===== src/rtl/wb_trace_pkg.sv =====
// Shared types for the writeback trace buffer: entry layout, FSM states, defaults.
// Pure declarations, no logic; no flow control of its own.
// Used by wb_trace_fifo consumers and wb_trace_buffer.
package wb_trace_pkg;

  localparam int REG_W   = 5;
  localparam int DATA_W  = 32;
  localparam int PC_W    = 32;
  localparam int ENTRY_W = REG_W + DATA_W + PC_W;

  localparam int DEFAULT_DEPTH = 16;
  localparam int DEFAULT_HOLD  = 100000000;

  typedef enum logic [1:0] {
    IDLE = 2'd0,
    LOAD = 2'd1,
    SHOW = 2'd2
  } traceState_t;

  typedef struct packed {
    logic [REG_W-1:0]  regNum;
    logic [DATA_W-1:0] data;
    logic [PC_W-1:0]   pc;
  } traceEntry_t;

endpackage


===== src/rtl/wb_trace_fifo.sv =====
// Generic synchronous FIFO, registered storage with combinational head read.
// Latency: a push is visible at the head one cycle later; pop-when-empty is ignored.
// Backpressure: push-when-full is ignored unless a pop happens the same cycle.
module wb_trace_fifo #(
  parameter int WIDTH = 8,
  parameter int DEPTH = 16
) (
  input  logic                     clk,
  input  logic                     rst,
  input  logic                     push,
  input  logic                     pop,
  input  logic [WIDTH-1:0]         wrData,
  output logic [WIDTH-1:0]         rdData,
  output logic                     full,
  output logic                     empty,
  output logic [$clog2(DEPTH):0]   count
);

  localparam int AW = $clog2(DEPTH);

  logic [WIDTH-1:0] mem [DEPTH];
  logic [AW-1:0]    headPtr;
  logic [AW-1:0]    tailPtr;
  logic             doPush;
  logic             doPop;

  assign full   = (count == (AW+1)'(DEPTH));
  assign empty  = (count == '0);
  assign doPop  = pop && !empty;
  assign doPush = push && (!full || doPop);
  assign rdData = mem[headPtr];

  // DEPTH is a power of two, so the pointers wrap naturally.
  always_ff @(posedge clk) begin
    if (rst) begin
      headPtr <= '0;
      tailPtr <= '0;
      count   <= '0;
    end else begin
      if (doPush) tailPtr <= tailPtr + 1'b1;
      if (doPop)  headPtr <= headPtr + 1'b1;
      case ({doPush, doPop})
        2'b10:   count <= count + 1'b1;
        2'b01:   count <= count - 1'b1;
        default: count <= count;
      endcase
    end
  end

  always_ff @(posedge clk) begin
    if (doPush) mem[tailPtr] <= wrData;
  end

endmodule


===== src/rtl/wb_trace_buffer.sv =====
// Captures WB-stage writebacks into a FIFO and paces them onto a held display bus.
// Latency: push to display in 2 edges from idle; advance to new entry in 2 edges.
// Backpressure: none upstream; pushes into a full FIFO are dropped (WB_TRACE_DROP_CNT_EN counts them).
module wb_trace_buffer
  import wb_trace_pkg::*;
#(
  parameter int DEPTH = DEFAULT_DEPTH,
  parameter int HOLD  = DEFAULT_HOLD
) (
  input  logic                       clk,
  input  logic                       rst,
  input  logic                       wb_valid,
  input  logic [REG_W-1:0]           wb_reg,
  input  logic [DATA_W-1:0]          wb_data,
  input  logic [PC_W-1:0]            wb_pc,
  input  logic                       auto_mode,
  input  logic                       step,
  output logic                       disp_valid,
  output logic [REG_W-1:0]           disp_reg,
  output logic [DATA_W-1:0]          disp_data,
  output logic [PC_W-1:0]            disp_pc,
  output logic [$clog2(DEPTH):0]     count,
  output logic                       overflow,
  output logic [7:0]                 drop_cnt
);

  localparam int HOLD_W = (HOLD > 1) ? $clog2(HOLD) : 1;

  traceState_t         state;
  traceEntry_t         wbEntry;
  traceEntry_t         headEntry;
  traceEntry_t         dispEntry;
  logic [ENTRY_W-1:0]  headRaw;
  logic                fifoFull;
  logic                fifoEmpty;
  logic                popReq;
  logic                drop;
  logic                advance;
  logic                dispValid;
  logic [HOLD_W-1:0]   holdCnt;

  assign wbEntry = '{regNum: wb_reg, data: wb_data, pc: wb_pc};
  assign headEntry = headRaw;

  assign popReq  = (state == LOAD);
  // A pop in the same cycle frees the slot, so a push into a full FIFO survives.
  assign drop    = wb_valid && fifoFull && !popReq;
  assign advance = step || (auto_mode && (holdCnt == '0));

  wb_trace_fifo #(
    .WIDTH (ENTRY_W),
    .DEPTH (DEPTH)
  ) u_fifo (
    .clk    (clk),
    .rst    (rst),
    .push   (wb_valid),
    .pop    (popReq),
    .wrData (wbEntry),
    .rdData (headRaw),
    .full   (fifoFull),
    .empty  (fifoEmpty),
    .count  (count)
  );

  always_ff @(posedge clk) begin
    if (rst) begin
      state     <= IDLE;
      dispEntry <= '0;
      dispValid <= 1'b0;
      holdCnt   <= '0;
    end else begin
      case (state)
        IDLE: begin
          if (!fifoEmpty) state <= LOAD;
        end
        LOAD: begin
          dispEntry <= headEntry;
          dispValid <= 1'b1;
          holdCnt   <= HOLD_W'(HOLD - 1);
          state     <= SHOW;
        end
        SHOW: begin
          if (holdCnt != '0) holdCnt <= holdCnt - 1'b1;
          // With nothing buffered the request is dropped and the last entry stays up.
          if (advance && !fifoEmpty) state <= LOAD;
        end
        default: state <= IDLE;
      endcase
    end
  end

  always_ff @(posedge clk) begin
    if (rst) overflow <= 1'b0;
    else if (drop) overflow <= 1'b1;
  end

`ifdef WB_TRACE_DROP_CNT_EN
  logic [7:0] dropCnt;

  always_ff @(posedge clk) begin
    if (rst) dropCnt <= 8'd0;
    else if (drop && (dropCnt != 8'hFF)) dropCnt <= dropCnt + 1'b1;
  end

  assign drop_cnt = dropCnt;
`else
  assign drop_cnt = 8'd0;
`endif

  assign disp_valid = dispValid;
  assign disp_reg   = dispEntry.regNum;
  assign disp_data  = dispEntry.data;
  assign disp_pc    = dispEntry.pc;

endmodule


===== config.mk =====
export PLATFORM = asap7
export DESIGN_NAME = wb_trace_buffer
export DESIGN_NICKNAME = d
export VERILOG_FILES = /design/src/rtl/wb_trace_pkg.sv /design/src/rtl/wb_trace_fifo.sv /design/src/rtl/wb_trace_buffer.sv
export SDC_FILE = /design/constraint.sdc
export NUM_CORES = 1
export LEC_CHECK = 0
export ABC_AREA = 1
export BUFFER_PORTS_ARGS = -buffer_cell BUFx4_ASAP7_75t_R
export CORE_MARGIN = 1
export CORE_UTILIZATION = 56
export CORNER = WC
export DETAILED_ROUTE_END_ITERATION = 12
export PLACE_DENSITY_LB_ADDON = 0.12
export SLEW_MARGIN = 20
export SYNTH_ARGS = -nofsm -noshare
export SYNTH_HDL_FRONTEND = slang
export SYNTH_SLANG_ARGS = --single-unit

===== constraint.sdc =====
# times in ps, capacitances in fF
create_clock -name clk -period 540 [get_ports clk]
set_clock_uncertainty 10 [all_clocks]
set_input_delay 108 -clock clk [delete_from_list [all_inputs] [get_ports clk]]
set_output_delay 108 -clock clk [all_outputs]
set_load 1 [all_outputs]

==> results.txt, run 1 <==
* Top-area cell type share of the netlist area: about 45%
- Before antenna repair, the detailed router went through 4 iterations.
* Commonest register cell after synthesis: DFFHQNx1_ASAP7_75t_R
- Timing analysis after detailed placement gives a worst setup slack of 7.653 ps.
* Period utilization: ~99%
- Detail Placement HPWL: about 11000 um
- The tightest hold path in the finished design has a slack of 14.82 ps.
* Area of combinational cells with multiple inputs: between 300 and 400 sq um
* Ordered cell list for the critical path: INVx2 > NOR2x2 > NOR2x1 > AOI21x1 > INVx2 > OR3x1 > NOR2x1 > BUFx6f > BUFx6f > NOR2x1 > AO21x1
- Diodes inserted: 0
- Final TNS setup: 0 ps
* Deepest clock path buffer count: 3
- Count of final hold-check violations: 0
* Clock buffer count from CTS: 69
* Pleak: 10.52 uW
- For this run, the number of standard cells in the final layout without fillers is 6251.
- Along the worst path, the maximum fanout reaches 16.
- Data on the critical path arrives at its endpoint at 656 ps.
- Sorting the synthesized cells by area gives the leading types as DFFHQNx1_ASAP7_75t_R, AO21x1_ASAP7_75t_R, NOR2x1_ASAP7_75t_R.
- Class of the worst hold path: primary input to flop
* Cell at the root of the clock tree: BUFx8_ASAP7_75t_R
- The routed design uses 2212 um of M4 wire.
* Sequential share of the synthesized area: 44.88%
- For this design the ratio of total power to cell area is 8118 nW/um^2.
- Area taken by flip-flops and latches: 355.0 sq um
* Post-Syn Instances: just under 6000
- Once layout is complete, the utilization of the core stands at 58.62%.
* PnR worst setup slack: 4.774 ps
- Drt first-iter violations: 1384
* Total number of clock tree sinks: 1217
- Filler Cell Count: around 7100
* Overall track demand over capacity in global routing: between 10 and 15%
* Total placed cells including tap cells: 6112
- Clock network fraction of total power: 22.9%
- Cell internal power was estimated by the tool at 4689 uW.
* Area delta synth->final: 3.669%
- Floorplan die area: approximately 1600 sq um
* Global-route wire length before repair: 26870 um
- Average vias per placed instance: approximately 8.4
- Max-cap violations: 0
- CP delay by family, top: simple AND/OR/NAND/NOR gates
- P_sw: 1955 uW
* Number of buffer and inverter instances along the worst setup path: 4
* Time the final worst path needs with I/O delays and setup: 535.2 ps
* Max-slew violation count: 0
- After detailed routing, the M3 layer carries 8355 um of wire.
* Synthesized area: 790.8 sq um
- YS warnings: 1
* Terminus of the critical flop-to-flop path: u_fifo.mem[10][38]
- Of the total power, the share spent switching nets is 29.38%.
- Vias in the first global route: 45541
- At the worst endpoint, the required time is 661 ps.
- Reg-to-reg slack, setup: 5 ps
- At the end of the flow, the number of nets in the layout was slightly below 6000.
- Entering global routing, the biggest net connects 91 pins.
- Residual overflow from global routing: 0
- The die is just under 40 um tall.
- Following the worst setup path forward leads to its endpoint at u_fifo.mem[10][38].
* Type of element capturing the critical path: flop
- Remaining DRCs: 0
- Achievable Freq: 1.868 GHz
- The largest individual stage delay along the critical path comes from the cell DFFHQNx1_ASAP7_75t_R.
- The clock reaches the later pin of the worst-skew pair after 151 ps.
- Run status: finished, final reports clean
- During I/O placement, the number of pins put on the boundary was between 150 and 200.
* Final estimated routing congestion in global placement: 0.5608
- Dividing the detail-routed wire length by the instance count gives 2.924 um.
- Total wirelength of the detailed-routed design: 18280 um
- After detailed routing, the wire length on M2 is between 7000 and 8000 um.
- Core ar.: 1398 sq um
- Maximum vdd ir drop: 0.005446 V
* Antenna Nets Post-Route: 0
- Measured in cells, the most critical reg-to-reg path has a length of 11.
- In this run the number of H-tree levels came out at 3.
- Critical path startpoint category: flop
- Port buffering added 149 buffers.
- In this run the critical register-to-register path is launched from state[1].
- Max-Slew Margin vs Limit: between 20% and 30%
* Combinational share of power: between 30% and 40%
- Number of logic stages on the critical path including buffering: 11
- Measured along the x axis, the die boundary spans 39.58 um.
- Placement row count: 138
- TritonCTS built the clock tree.
- The register with the most flip-flops in the layout has 1104 of them.
* Flop and latch count out of synthesis: 1217
* Async SR Flop Fraction: 0%
* Reg power frac: 46.9%
* Unrepaired setup endpoints after global routing: true
- On the worst path, the slowest cell contributes a delay of around 85 ps.
- WS Path Type: flop to flop
- Critical path's most frequent cell: NOR2x1_ASAP7_75t_R
* Reg with most FFs: u_fifo.mem
- The synthesized netlist contains 33 unique library cells.
- Start point of the critical path: state[1]
- Setup violations remaining at the end of the flow were counted as 0.
* Share of cells above drive strength 1: 20.81%
- Worst Tran Pin Value: ~240 ps
- The routed layout has 52281 vias.
* Mapped Avg Cell Area: approximately 0.13 sq um
- Largest area contributor in the synthesized netlist: DFFHQNx1_ASAP7_75t_R
- Clock Pin Slew Worst Setup and Hold Paths: 24 ps
- For this configuration, the core starts out at a cell density of 56.55%.
==> how the worst min path moves through the flow <==
| stage | from | endpoint | slack [ps] | depth (start not counted) |
|---|---|---|---|---|
| detailed placement | holdCnt[3] | holdCnt[3] | 79 | 1 |
| global route | wb_data[2] | u_fifo.mem[10][34] | 1 | 2 |
| finish | wb_data[17] | u_fifo.mem[10][49] | 15 | 2 |
| floorplan | holdCnt[3] | holdCnt[3] | 75 | 1 |
| CTS | wb_pc[3] | u_fifo.mem[3][3] | 1 | 2 |
| global placement | holdCnt[3] | holdCnt[3] | 78 | 1 |
==> cells by family after synthesis <==
logic type      Yosys count  share of synthesized area [%]
flops                  1217                          44.88
simple gates           1380                          15.41
fa+ha+maj                 2                        0.05163
xor+xnor                  9                         0.1825
compound gates         2559                          30.83
buf+inv                 700                          8.638
other cells               1                       0.005531
==> layout make-up <==
cell class | instances | share of cell area [%]
flip-flops and latches | 1217 | 43.30
repair buffers | 462 | 6.378
tie cells | 8 | 0.04268
multi-input cells | 3950 | 44.84
clock buffers | 108 | 3.228
well taps | 346 | 1.231
clock inverters | 14 | 0.1423
inverters | 146 | 0.8323
==> worst reg2reg max path, stage by stage, from the launching register on <==
cell and delay (ps):
DFFHQNx1_ASAP7_75t_R 85, INVx2_ASAP7_75t_R 25, NOR2x2_ASAP7_75t_R 20, NOR2x1_ASAP7_75t_R 24, AOI21x1_ASAP7_75t_R 38, INVx2_ASAP7_75t_R 30
OR3x1_ASAP7_75t_R 73, NOR2x1_ASAP7_75t_R 42, BUFx6f_ASAP7_75t_R 52, BUFx6f_ASAP7_75t_R 49, NOR2x1_ASAP7_75t_R 36, AO21x1_ASAP7_75t_R 36
==> synth_stat cells (all sizes together) (4+ instances only) <==
library cell  count
OR3              78
AO21           1775
NAND3             5
NOR3              4
OAI21            33
OR2               5
BUF             554
INV             146
AO221            51
OA21            491
NAND2            73
AND3             12
DFFHQN         1217
AND2             45
AOI21           107
AOI221           30
XOR2              7
OA211            69
NOR2           1156
==> power by group through the flow <==
stage | Combinational, uW | Clock, uW | Sequential, uW
after global routing | 2100 | 1590 | 3150
after floorplan | 1700 | 0 | 3140
final | 2010 | 1530 | 3120
after CTS | 2000 | 1530 | 3120
after global placement | 1980 | 0 | 3180
after detailed placement | 1990 | 0 | 3180
==> stage by stage <==
| step | area, sq um | total power, uW |
|---|---|---|
| global route | 819.8 | 6844 |
| floorplan | 791.1 | 4841 |
| CTS | 816.8 | 6652 |
| detailed placement | 788.7 | 5171 |
| finish | 819.8 | 6655 |
| global placement | 788.7 | 5160 |
==> routing by layer <==
metal | track usage [%] | part of all wire (%)
M7 | 0 | 0
M6 | 0.1329 | 0.13
M5 | 1.856 | 1.7
M4 | 3.832 | 12
M3 | 26.15 | 46
M2 | 34.64 | 40
==> cells in the final DEF (no fill, tap or decap), types with 3 or more instances in the layout <==
cell	synthesis	final
AO21x1_ASAP7_75t_R	1775	1775
DFFHQNx1_ASAP7_75t_R	1217	1213
NOR2x1_ASAP7_75t_R	1150	1149
OA21x2_ASAP7_75t_R	491	491
BUFx4_ASAP7_75t_R	0	148
INVx1_ASAP7_75t_R	142	135
BUFx6f_ASAP7_75t_R	16	127
AOI21x1_ASAP7_75t_R	107	107
BUFx2_ASAP7_75t_R	327	95
OR3x1_ASAP7_75t_R	77	77
NAND2x1_ASAP7_75t_R	71	71
OA211x2_ASAP7_75t_R	69	69
BUFx16f_ASAP7_75t_R	0	62
BUFx3_ASAP7_75t_R	110	56
AO221x1_ASAP7_75t_R	51	51
AND2x2_ASAP7_75t_R	45	45
OAI21x1_ASAP7_75t_R	33	33
AOI221x1_ASAP7_75t_R	30	30
BUFx4f_ASAP7_75t_R	3	24
BUFx5_ASAP7_75t_R	0	21
BUFx10_ASAP7_75t_R	0	19
AND3x1_ASAP7_75t_R	12	12
INVx3_ASAP7_75t_R	0	11
BUFx8_ASAP7_75t_R	0	9
TIELOx1_ASAP7_75t_R	1	8
NOR2x2_ASAP7_75t_R	6	7
XOR2x2_ASAP7_75t_R	7	7
BUFx12f_ASAP7_75t_R	98	7
INVx4_ASAP7_75t_R	0	6
OR2x2_ASAP7_75t_R	5	5
NAND3x1_ASAP7_75t_R	5	5
NOR3x1_ASAP7_75t_R	4	4
DFFHQNx3_ASAP7_75t_R	0	4
INVx2_ASAP7_75t_R	4	3
==> repair_timing <==
action	CTS	global route
pin swaps	1	3
setup endpoints to repair	5	334
cloned	0	1
hold buffers	5	0
resized for setup	0	47
setup buffers	1	8
hold endpoints to repair	12	0
Note: power is estimated with default switching activity, not from simulation.
==> run 2: changes to the inputs <==
--- a/config.mk
+++ b/config.mk
@@ -12,6 +12,7 @@
 export CORNER = WC
 export DETAILED_ROUTE_END_ITERATION = 12
 export PLACE_DENSITY_LB_ADDON = 0.12
+export SETUP_SLACK_MARGIN = 50.0
 export SLEW_MARGIN = 20
 export SYNTH_ARGS = -nofsm -noshare
 export SYNTH_HDL_FRONTEND = slang
==> run 2 against run 1 <==
- the run now ends with setup timing unresolved
- non-clock buffer count is 107 higher
- register-to-register slack worse by 20 ps
- global-route usage is 0.094 points higher
==> results.txt, run 2 (synthesis results as in run 1) <==
- The run finished, with violations left.
- Failing checks: setup timing
- Detail Placement HPWL: between 10000 and 15000 um
* Average vias per placed instance: between 8 and 9
* Cell at the root of the clock tree: BUFx8_ASAP7_75t_R
- Critical path startpoint category: flop
- Data on the critical path arrives at its endpoint at just under 700 ps.
- Overall die width: between 30 and 40 um
- The detailed router finished its first iteration with 1327 violations.
- Reg power frac: a little under half
- In this run the power spent charging and discharging nets is 1976 uW.
- Net switching share of the total power: a little under 30%
- IO buf count: 149
- Design internal power: 4735 uW
* PnR worst setup slack: -15.25 ps
- Wire length per cell: 3.004 um
- Pleak: 11.78 uW
* Vias in the first global route: 46173
* Ordered cell list for the critical path: INVx2 > NOR2x2 > NOR2x1 > AOI21x1 > INVx2 > OR3x1 > NOR2x1 > BUFx6f > BUFx12f > BUFx12f > NOR2x2 > AO21x1
* Floorplan die area: 1566 sq um
- Max-Slew Margin vs Limit: 23.56%
- Clock buffer count from CTS: 69
- At the pin with the least slew margin, the transition time is 244.6 ps.
* Largest net degree at the start of global routing: 80
- Via total after detailed routing: 53766
- The region available for standard cell placement spans ~1400 sq um.
- The critical path contains buffers and inverters numbering 5 combined.
- The worst hold path belongs to the class primary input to flop.
* Final net count: approximately 6000
- Global routing finished with a remaining overflow of 0.
* Achievable Freq: 1.801 GHz
- Routability-driven placement finished with a final weighted congestion of 0.5654.
- In this run the power density over the cells is 7888 nW/um^2.
- Clock network fraction of total power: 23.1%
* Critical Path RT: between 600 and 700 ps
* Placement row count: ~140
- Diodes inserted: 0
- Setup slack on the worst reg-to-reg path comes out at -15 ps.
* Overall track demand over capacity in global routing: 13.66%
- During I/O placement, the number of pins put on the boundary was 158.
- After layout, the worst path uses 102.8% of the clock period.
- Commonest cells after routing, fill and taps aside: AO21x1_ASAP7_75t_R, DFFHQNx1_ASAP7_75t_R, NOR2x1_ASAP7_75t_R, OA21x2_ASAP7_75t_R, BUFx4_ASAP7_75t_R
* Peak per-stage delay on the critical path: 87 ps
- The first global-routing pass estimated roughly 27000 um of wire.
- TritonCTS built the clock tree.
- Clock-pin slew was measured on the worst setup and hold paths at 26 ps.
- Unrepaired setup endpoints after global routing: true
- Remaining DRCs: 0
- After detailed routing, the total wire length is roughly 19000 um.
* Max-slew violation count: 0
- Count of final hold-check violations: 0
- WS Path Type: flop to flop
- The smallest clock period supported by the final layout is computed as 555.3 ps.
* Total number of clock tree sinks: 1217
- Of the cells placed in the final design, the portion with a size suffix greater than 1 is about 24%.
- The count of nets left with antenna violations once routing finished came out at 0.
* Total number of H-tree levels: 3
- The slowest stage of the critical path is the DFFHQNx1_ASAP7_75t_R cell.
- CP delay by family, top: simple AND/OR/NAND/NOR gates
- The tool flagged a number of max-cap violations equal to 0.
* Type of element capturing the critical path: flop
* Setup violators final: between 100 and 150
- Length of the first detailed-routing pass in iterations: 7
- Maximum vdd ir drop: ~0.005 V
- Relative to the synthesized area, the layout overhead comes to 7.775%.
- Most frequent standard cell in the layout excluding fill and tap cells: AO21x1_ASAP7_75t_R
- Deepest clock path buffer count: 3
- Of all nets on the critical path, the largest fanout is 7.
- Clock latency on the worst-skew pair, taken at its later pin, is 148 ps.
- Counting flops per register, the top entry is u_fifo.mem.
* Initial cell density of the core: 56.55%
- Combinational cells account for 30.3% of the total power.
* Number of flip-flops under the largest register name: 1104
- The completed layout was analyzed and its total power is 6722 uW.
* Die height: 39.58 um
* Final core area utilization: 60.95%
[run 2: cell count changes in the layout (fill, tap and decap cells not counted), sizes merged]
cell,change
INV,-6
CKINVDC,+2
BUF,+114
[run 2: per-stage QoR]
step                hold slack (ps)  TNS, ps  instance area, sq um  worst slack [ps]  instances
finish                        13.03   -532.8                 852.3            -15.25       6361
CTS                          0.1122        0                 833.6             8.371       6303
detailed placement            79.97        0                 791.6             1.195       6121
global route                 0.1582    -8724                 852.3            -30.29       6361
global placement              78.06        0                 791.6             3.088       6121
floorplan                     74.59        0                 797.3             26.80       5875
[run 2: layer usage]
metal	up-vias	routed length (um)	GRT usage [%]
M7	-	0	0
M6	0	0	0
M3	3211	9120	27.41
M4	322	2113	2.623
M2	30204	7445	34.38
M5	4	429	2.345
M1	20025	-	-
[run 2: timing repair]
| action | in CTS | in global routing |
|---|---|---|
| setup buffers | 42 | 22 |
| endpoints found under the hold margin | 2 | 1 |
| setup endpoints to repair | 1145 | 1203 |
| pin swaps | 7 | 7 |
| gates cloned | 15 | 35 |
| hold buffers | 1 | 1 |
| gates resized for setup | 142 | 234 |
[run 2: worst paths after layout]
check | startpoint | end | cells past startpoint
max | state[1] | u_fifo.mem[6][45] | 12
min | wb_pc[2] | u_fifo.mem[3][2] | 2
max reg2reg | state[1] | u_fifo.mem[6][45] | 12
min reg2reg | holdCnt[3] | holdCnt[3] | 1
[run 2: area by class of cell]
cell class	count	area (sq um)
fillers	7168	546.1
multi-input cells	3950	374.3
flip-flops and latches	1217	355.0
repair buffers	569	77.01
clock buffers	115	27.45
well taps	346	10.09
inverters	146	6.794
clock inverters	9	1.181
tie cells	8	0.3499
repair inverters	1	0.08748
[run 2: power groups by stage]
stage,Combinational [uW],Clock (uW),Sequential (uW)
6_report,2040,1550,3130
5_1_grt,2130,1610,3160
4_1_cts,2020,1550,3120
3_5_place_dp,2000,0,3180
3_3_place_gp,1980,0,3180
2_1_floorplan,1710,0,3140
[run 2: worst register-to-register path: cells and delay by family, from the launching register on]
kind | cells | stage delay, ps
AND/OR/NAND/NOR | 5 | 183
buffers and inverters | 5 | 175
flip-flops | 1 | 87
AO/OA/AOI/OAI | 2 | 82
==> run 3: changes to the inputs <==
--- a/config.mk
+++ b/config.mk
@@ -11,9 +11,11 @@
 export CORE_UTILIZATION = 56
 export CORNER = WC
 export DETAILED_ROUTE_END_ITERATION = 12
+export GPL_TIMING_DRIVEN = 0
 export PLACE_DENSITY_LB_ADDON = 0.12
 export SETUP_SLACK_MARGIN = 50.0
 export SLEW_MARGIN = 20
 export SYNTH_ARGS = -nofsm -noshare
 export SYNTH_HDL_FRONTEND = slang
 export SYNTH_SLANG_ARGS = --single-unit
+export TNS_END_PERCENT = 30
==> run 3 against run 2 <==
- global-route usage increased by 4.5 points
- sequential power about the same
- the flow still finishes with violations (setup timing)
- final cell count increased by 4.9%
- power increased by 4.7%
- count of clock-buffer cells in the layout decreased by 1
- combinational power increased by 12%
==> results.txt, run 3 (synthesis results as in run 1) <==
- The flow ran to the end, but the final reports show violations.
* Failing checks: setup timing
- In this design, the critical path's most frequently occurring cell is BUFx12f_ASAP7_75t_R.
* WS Path Type: flop to flop
- Filler Cell Count: 7156
- At the end of routability-driven placement, the weighted congestion stood at a little over 0.6.
* Vias in the first global route: just under 50000
- STA puts the critical path data required time at approximately 670 ps.
- In this run the register-to-register setup slack is -11 ps.
- In this run the worst setup path terminates at u_fifo.mem[3][20].
- The count of endpoints failing hold in the final timing report was 0.
- Max-cap violations: 0
* Length of the first detailed-routing pass in iterations: 4
- RR Startpoint: state[1]
- The critical path contains buffers and inverters numbering 5 combined.
- Power per standard cell area: 7916 nW/um^2
- Worst Reg2Reg Path Length in Cells: 12
- In this run the cell area measured after placement is 822.4 sq um.
- Buffers inserted during clock tree synthesis total 70.
- Initial cell density of the core: 56.55%
- The critical path runs through a total of 12 cells.
- Area of combinational cells with multiple inputs: between 300 and 400 sq um
- The cell family contributing the most delay on the critical path is simple AND/OR/NAND/NOR gates.
- 158 I/O pins were placed.
- Diodes inserted: 0
- For this run the aggregate overflow at the end of global routing stands at 0.
* Area taken by flip-flops and latches: 354.9 sq um
- After clock tree synthesis, the clock-pin slew on the worst setup and hold paths is between 20 and 25 ps.
- CTS tree: built
* Time the final worst path needs with I/O delays and setup: around 550 ps
- In this run the worst setup path begins at state[1].
- After detailed routing, the number of vias per cell comes to 8.869.
- From synthesis to final layout, the design area changed by 12.38%.
- Unrepaired setup endpoints after global routing: true
- Largest net degree at the start of global routing: 24
- Achievable Freq: 1.816 GHz
* Drt first-iter violations: 1497
- The first global-routing pass estimated between 30000 and 40000 um of wire.
- The final max-slew violation count came to 0.
- Wire segments on M4 add up to 4075 um in the final route.
- Core ar.: 1398 sq um
- M3 Routed Length: around 12000 um
- For this block, the routed nets add up to 24950 um of wire.
- Commonest cells after routing, fill and taps aside: AO21x1_ASAP7_75t_R, DFFHQNx1_ASAP7_75t_R, NOR2x1_ASAP7_75t_R, OA21x2_ASAP7_75t_R, BUFx2_ASAP7_75t_R
* Overall track demand over capacity in global routing: 18.14%
- Reg with most FFs: u_fifo.mem
* Most frequent standard cell in the layout excluding fill and tap cells: AO21x1_ASAP7_75t_R
- The clock net in this run drives a total of 1217 sinks.
* Floorplan die area: 1566 sq um
- The endpoint identified for the worst register-to-register timing path is u_fifo.mem[3][20].
- For this block, wires on M2 add up to approximately 8500 um.
- For the pin with the worst max-slew slack, the measured transition is 165.6 ps.
* Maximum vdd ir drop: 0.005790 V
* Period utilization: 101.9%
- Share of cells above drive strength 1: 27.58%
- Detailed routing inserted a total of 59171 vias.
- Class of the worst hold path: primary input to flop
* Number of flip-flops under the largest register name: about 1100
- Final net count: roughly 6400
- Peak per-stage delay on the critical path: 87 ps
- Final instance area: 888.7 sq um
* Max-Slew Margin vs Limit: 48.26%
* Pleak: 12.91 uW
- Critical path startpoint category: flop
* Antenna Nets Post-Route: 0
- Dividing the detail-routed wire length by the instance count gives 3.739 um.
* Detail Placement HPWL: 16830 um
- CP max FO: 10
- Data arrival time at the worst-slack endpoint: between 600 and 700 ps
- Setup violators final: ~240
- The worst setup path is captured at a flop.
- IO buf count: 149
* Die height: 39.58 um
- PnR worst setup slack: -10.52 ps
- Deepest clock path buffer count: 3
- Overall die width: 39.58 um
- Post-route total power: 7035 uW
* Slowest stage cell, crit path: DFFHQNx1_ASAP7_75t_R
- Skew-Pair Late Insertion Delay: 159 ps
* Ordered cell list for the critical path: INVx2 > NOR2x2 > NOR2x1 > AOI21x1 > INVx2 > OR3x2 > NOR2x2 > BUFx12f > BUFx12f > BUFx12f > NOR2x1 > AO21x1
- Cell at the root of the clock tree: BUFx8_ASAP7_75t_R
- The clock tree synthesis step divided the H-tree into 3 levels.
- Remaining DRCs: 0
* Placement row count: 138
-- run 3: per-stage QoR --
stage                     utilization, %  instances  hold slack [ps]  setup TNS [ps]  setup slack (ps)
final                              63.55       6672            14.61          -874.3            -10.52
after CTS                          62.33       6611            5.273               0            0.1638
after detailed placement           58.81       6370            77.62          -79201            -137.7
after global routing               63.55       6672            3.984           -3079            -14.87
after floorplan                        -       5875            74.59               0             26.80
after global placement             58.81       6370            77.02          -75676            -132.3
-- run 3: worst reg2reg max path, stage delays in order, from the launching register on --
cell and delay [ps]:
DFFHQNx1_ASAP7_75t_R 87, INVx2_ASAP7_75t_R 23, NOR2x2_ASAP7_75t_R 24, NOR2x1_ASAP7_75t_R 25
AOI21x1_ASAP7_75t_R 38, INVx2_ASAP7_75t_R 33, OR3x2_ASAP7_75t_R 82, NOR2x2_ASAP7_75t_R 45
BUFx12f_ASAP7_75t_R 45, BUFx12f_ASAP7_75t_R 37, BUFx12f_ASAP7_75t_R 29, NOR2x1_ASAP7_75t_R 23
AO21x1_ASAP7_75t_R 35
-- run 3: final cells by class --
type                       count  area share [%]
inverter                     146          0.7350
buffer                       554           8.533
clock buffer                 114           3.225
sequential                  1217           39.93
timing repair buffer         327           4.192
tap                          346           1.135
multi-input combinational   3950           42.04
tie                            8         0.03938
clock inverter                10          0.1641
-- run 3: metal layers --
layer	up-vias	part of all wire (%)	track usage, %
M4	527	16	7.875
M7	-	0	0
M2	32867	34	41.86
M1	20648	-	-
M5	22	3.1	3.428
M3	5107	47	35.80
M6	0	0.088	0.05863
-- run 3: worst min-delay path by stage --
stage,startpoint,cells past startpoint,slack (ps),end
3_5_place_dp,holdCnt[3],1,78,holdCnt[3]
6_report,wb_valid,3,15,overflow
4_1_cts,wb_valid,3,5,overflow
5_1_grt,wb_valid,3,4,overflow
3_3_place_gp,holdCnt[3],1,77,holdCnt[3]
2_1_floorplan,holdCnt[3],1,75,holdCnt[3]
-- run 3: power by group --
group	total (uW)	switching [uW]	internal, uW
clock	1620	754	869
sequential	3130	320	2810
combinational	2280	1090	1180
-- run 3: timing repair --
item                                     CTS  global route
hold endpoints to repair                 413             0
gates cloned                              15            22
setup buffers                             32            39
resized for setup                        245           203
hold buffers                              70             0
pin swaps                                 11            29
endpoints found under the setup margin  1204          1198
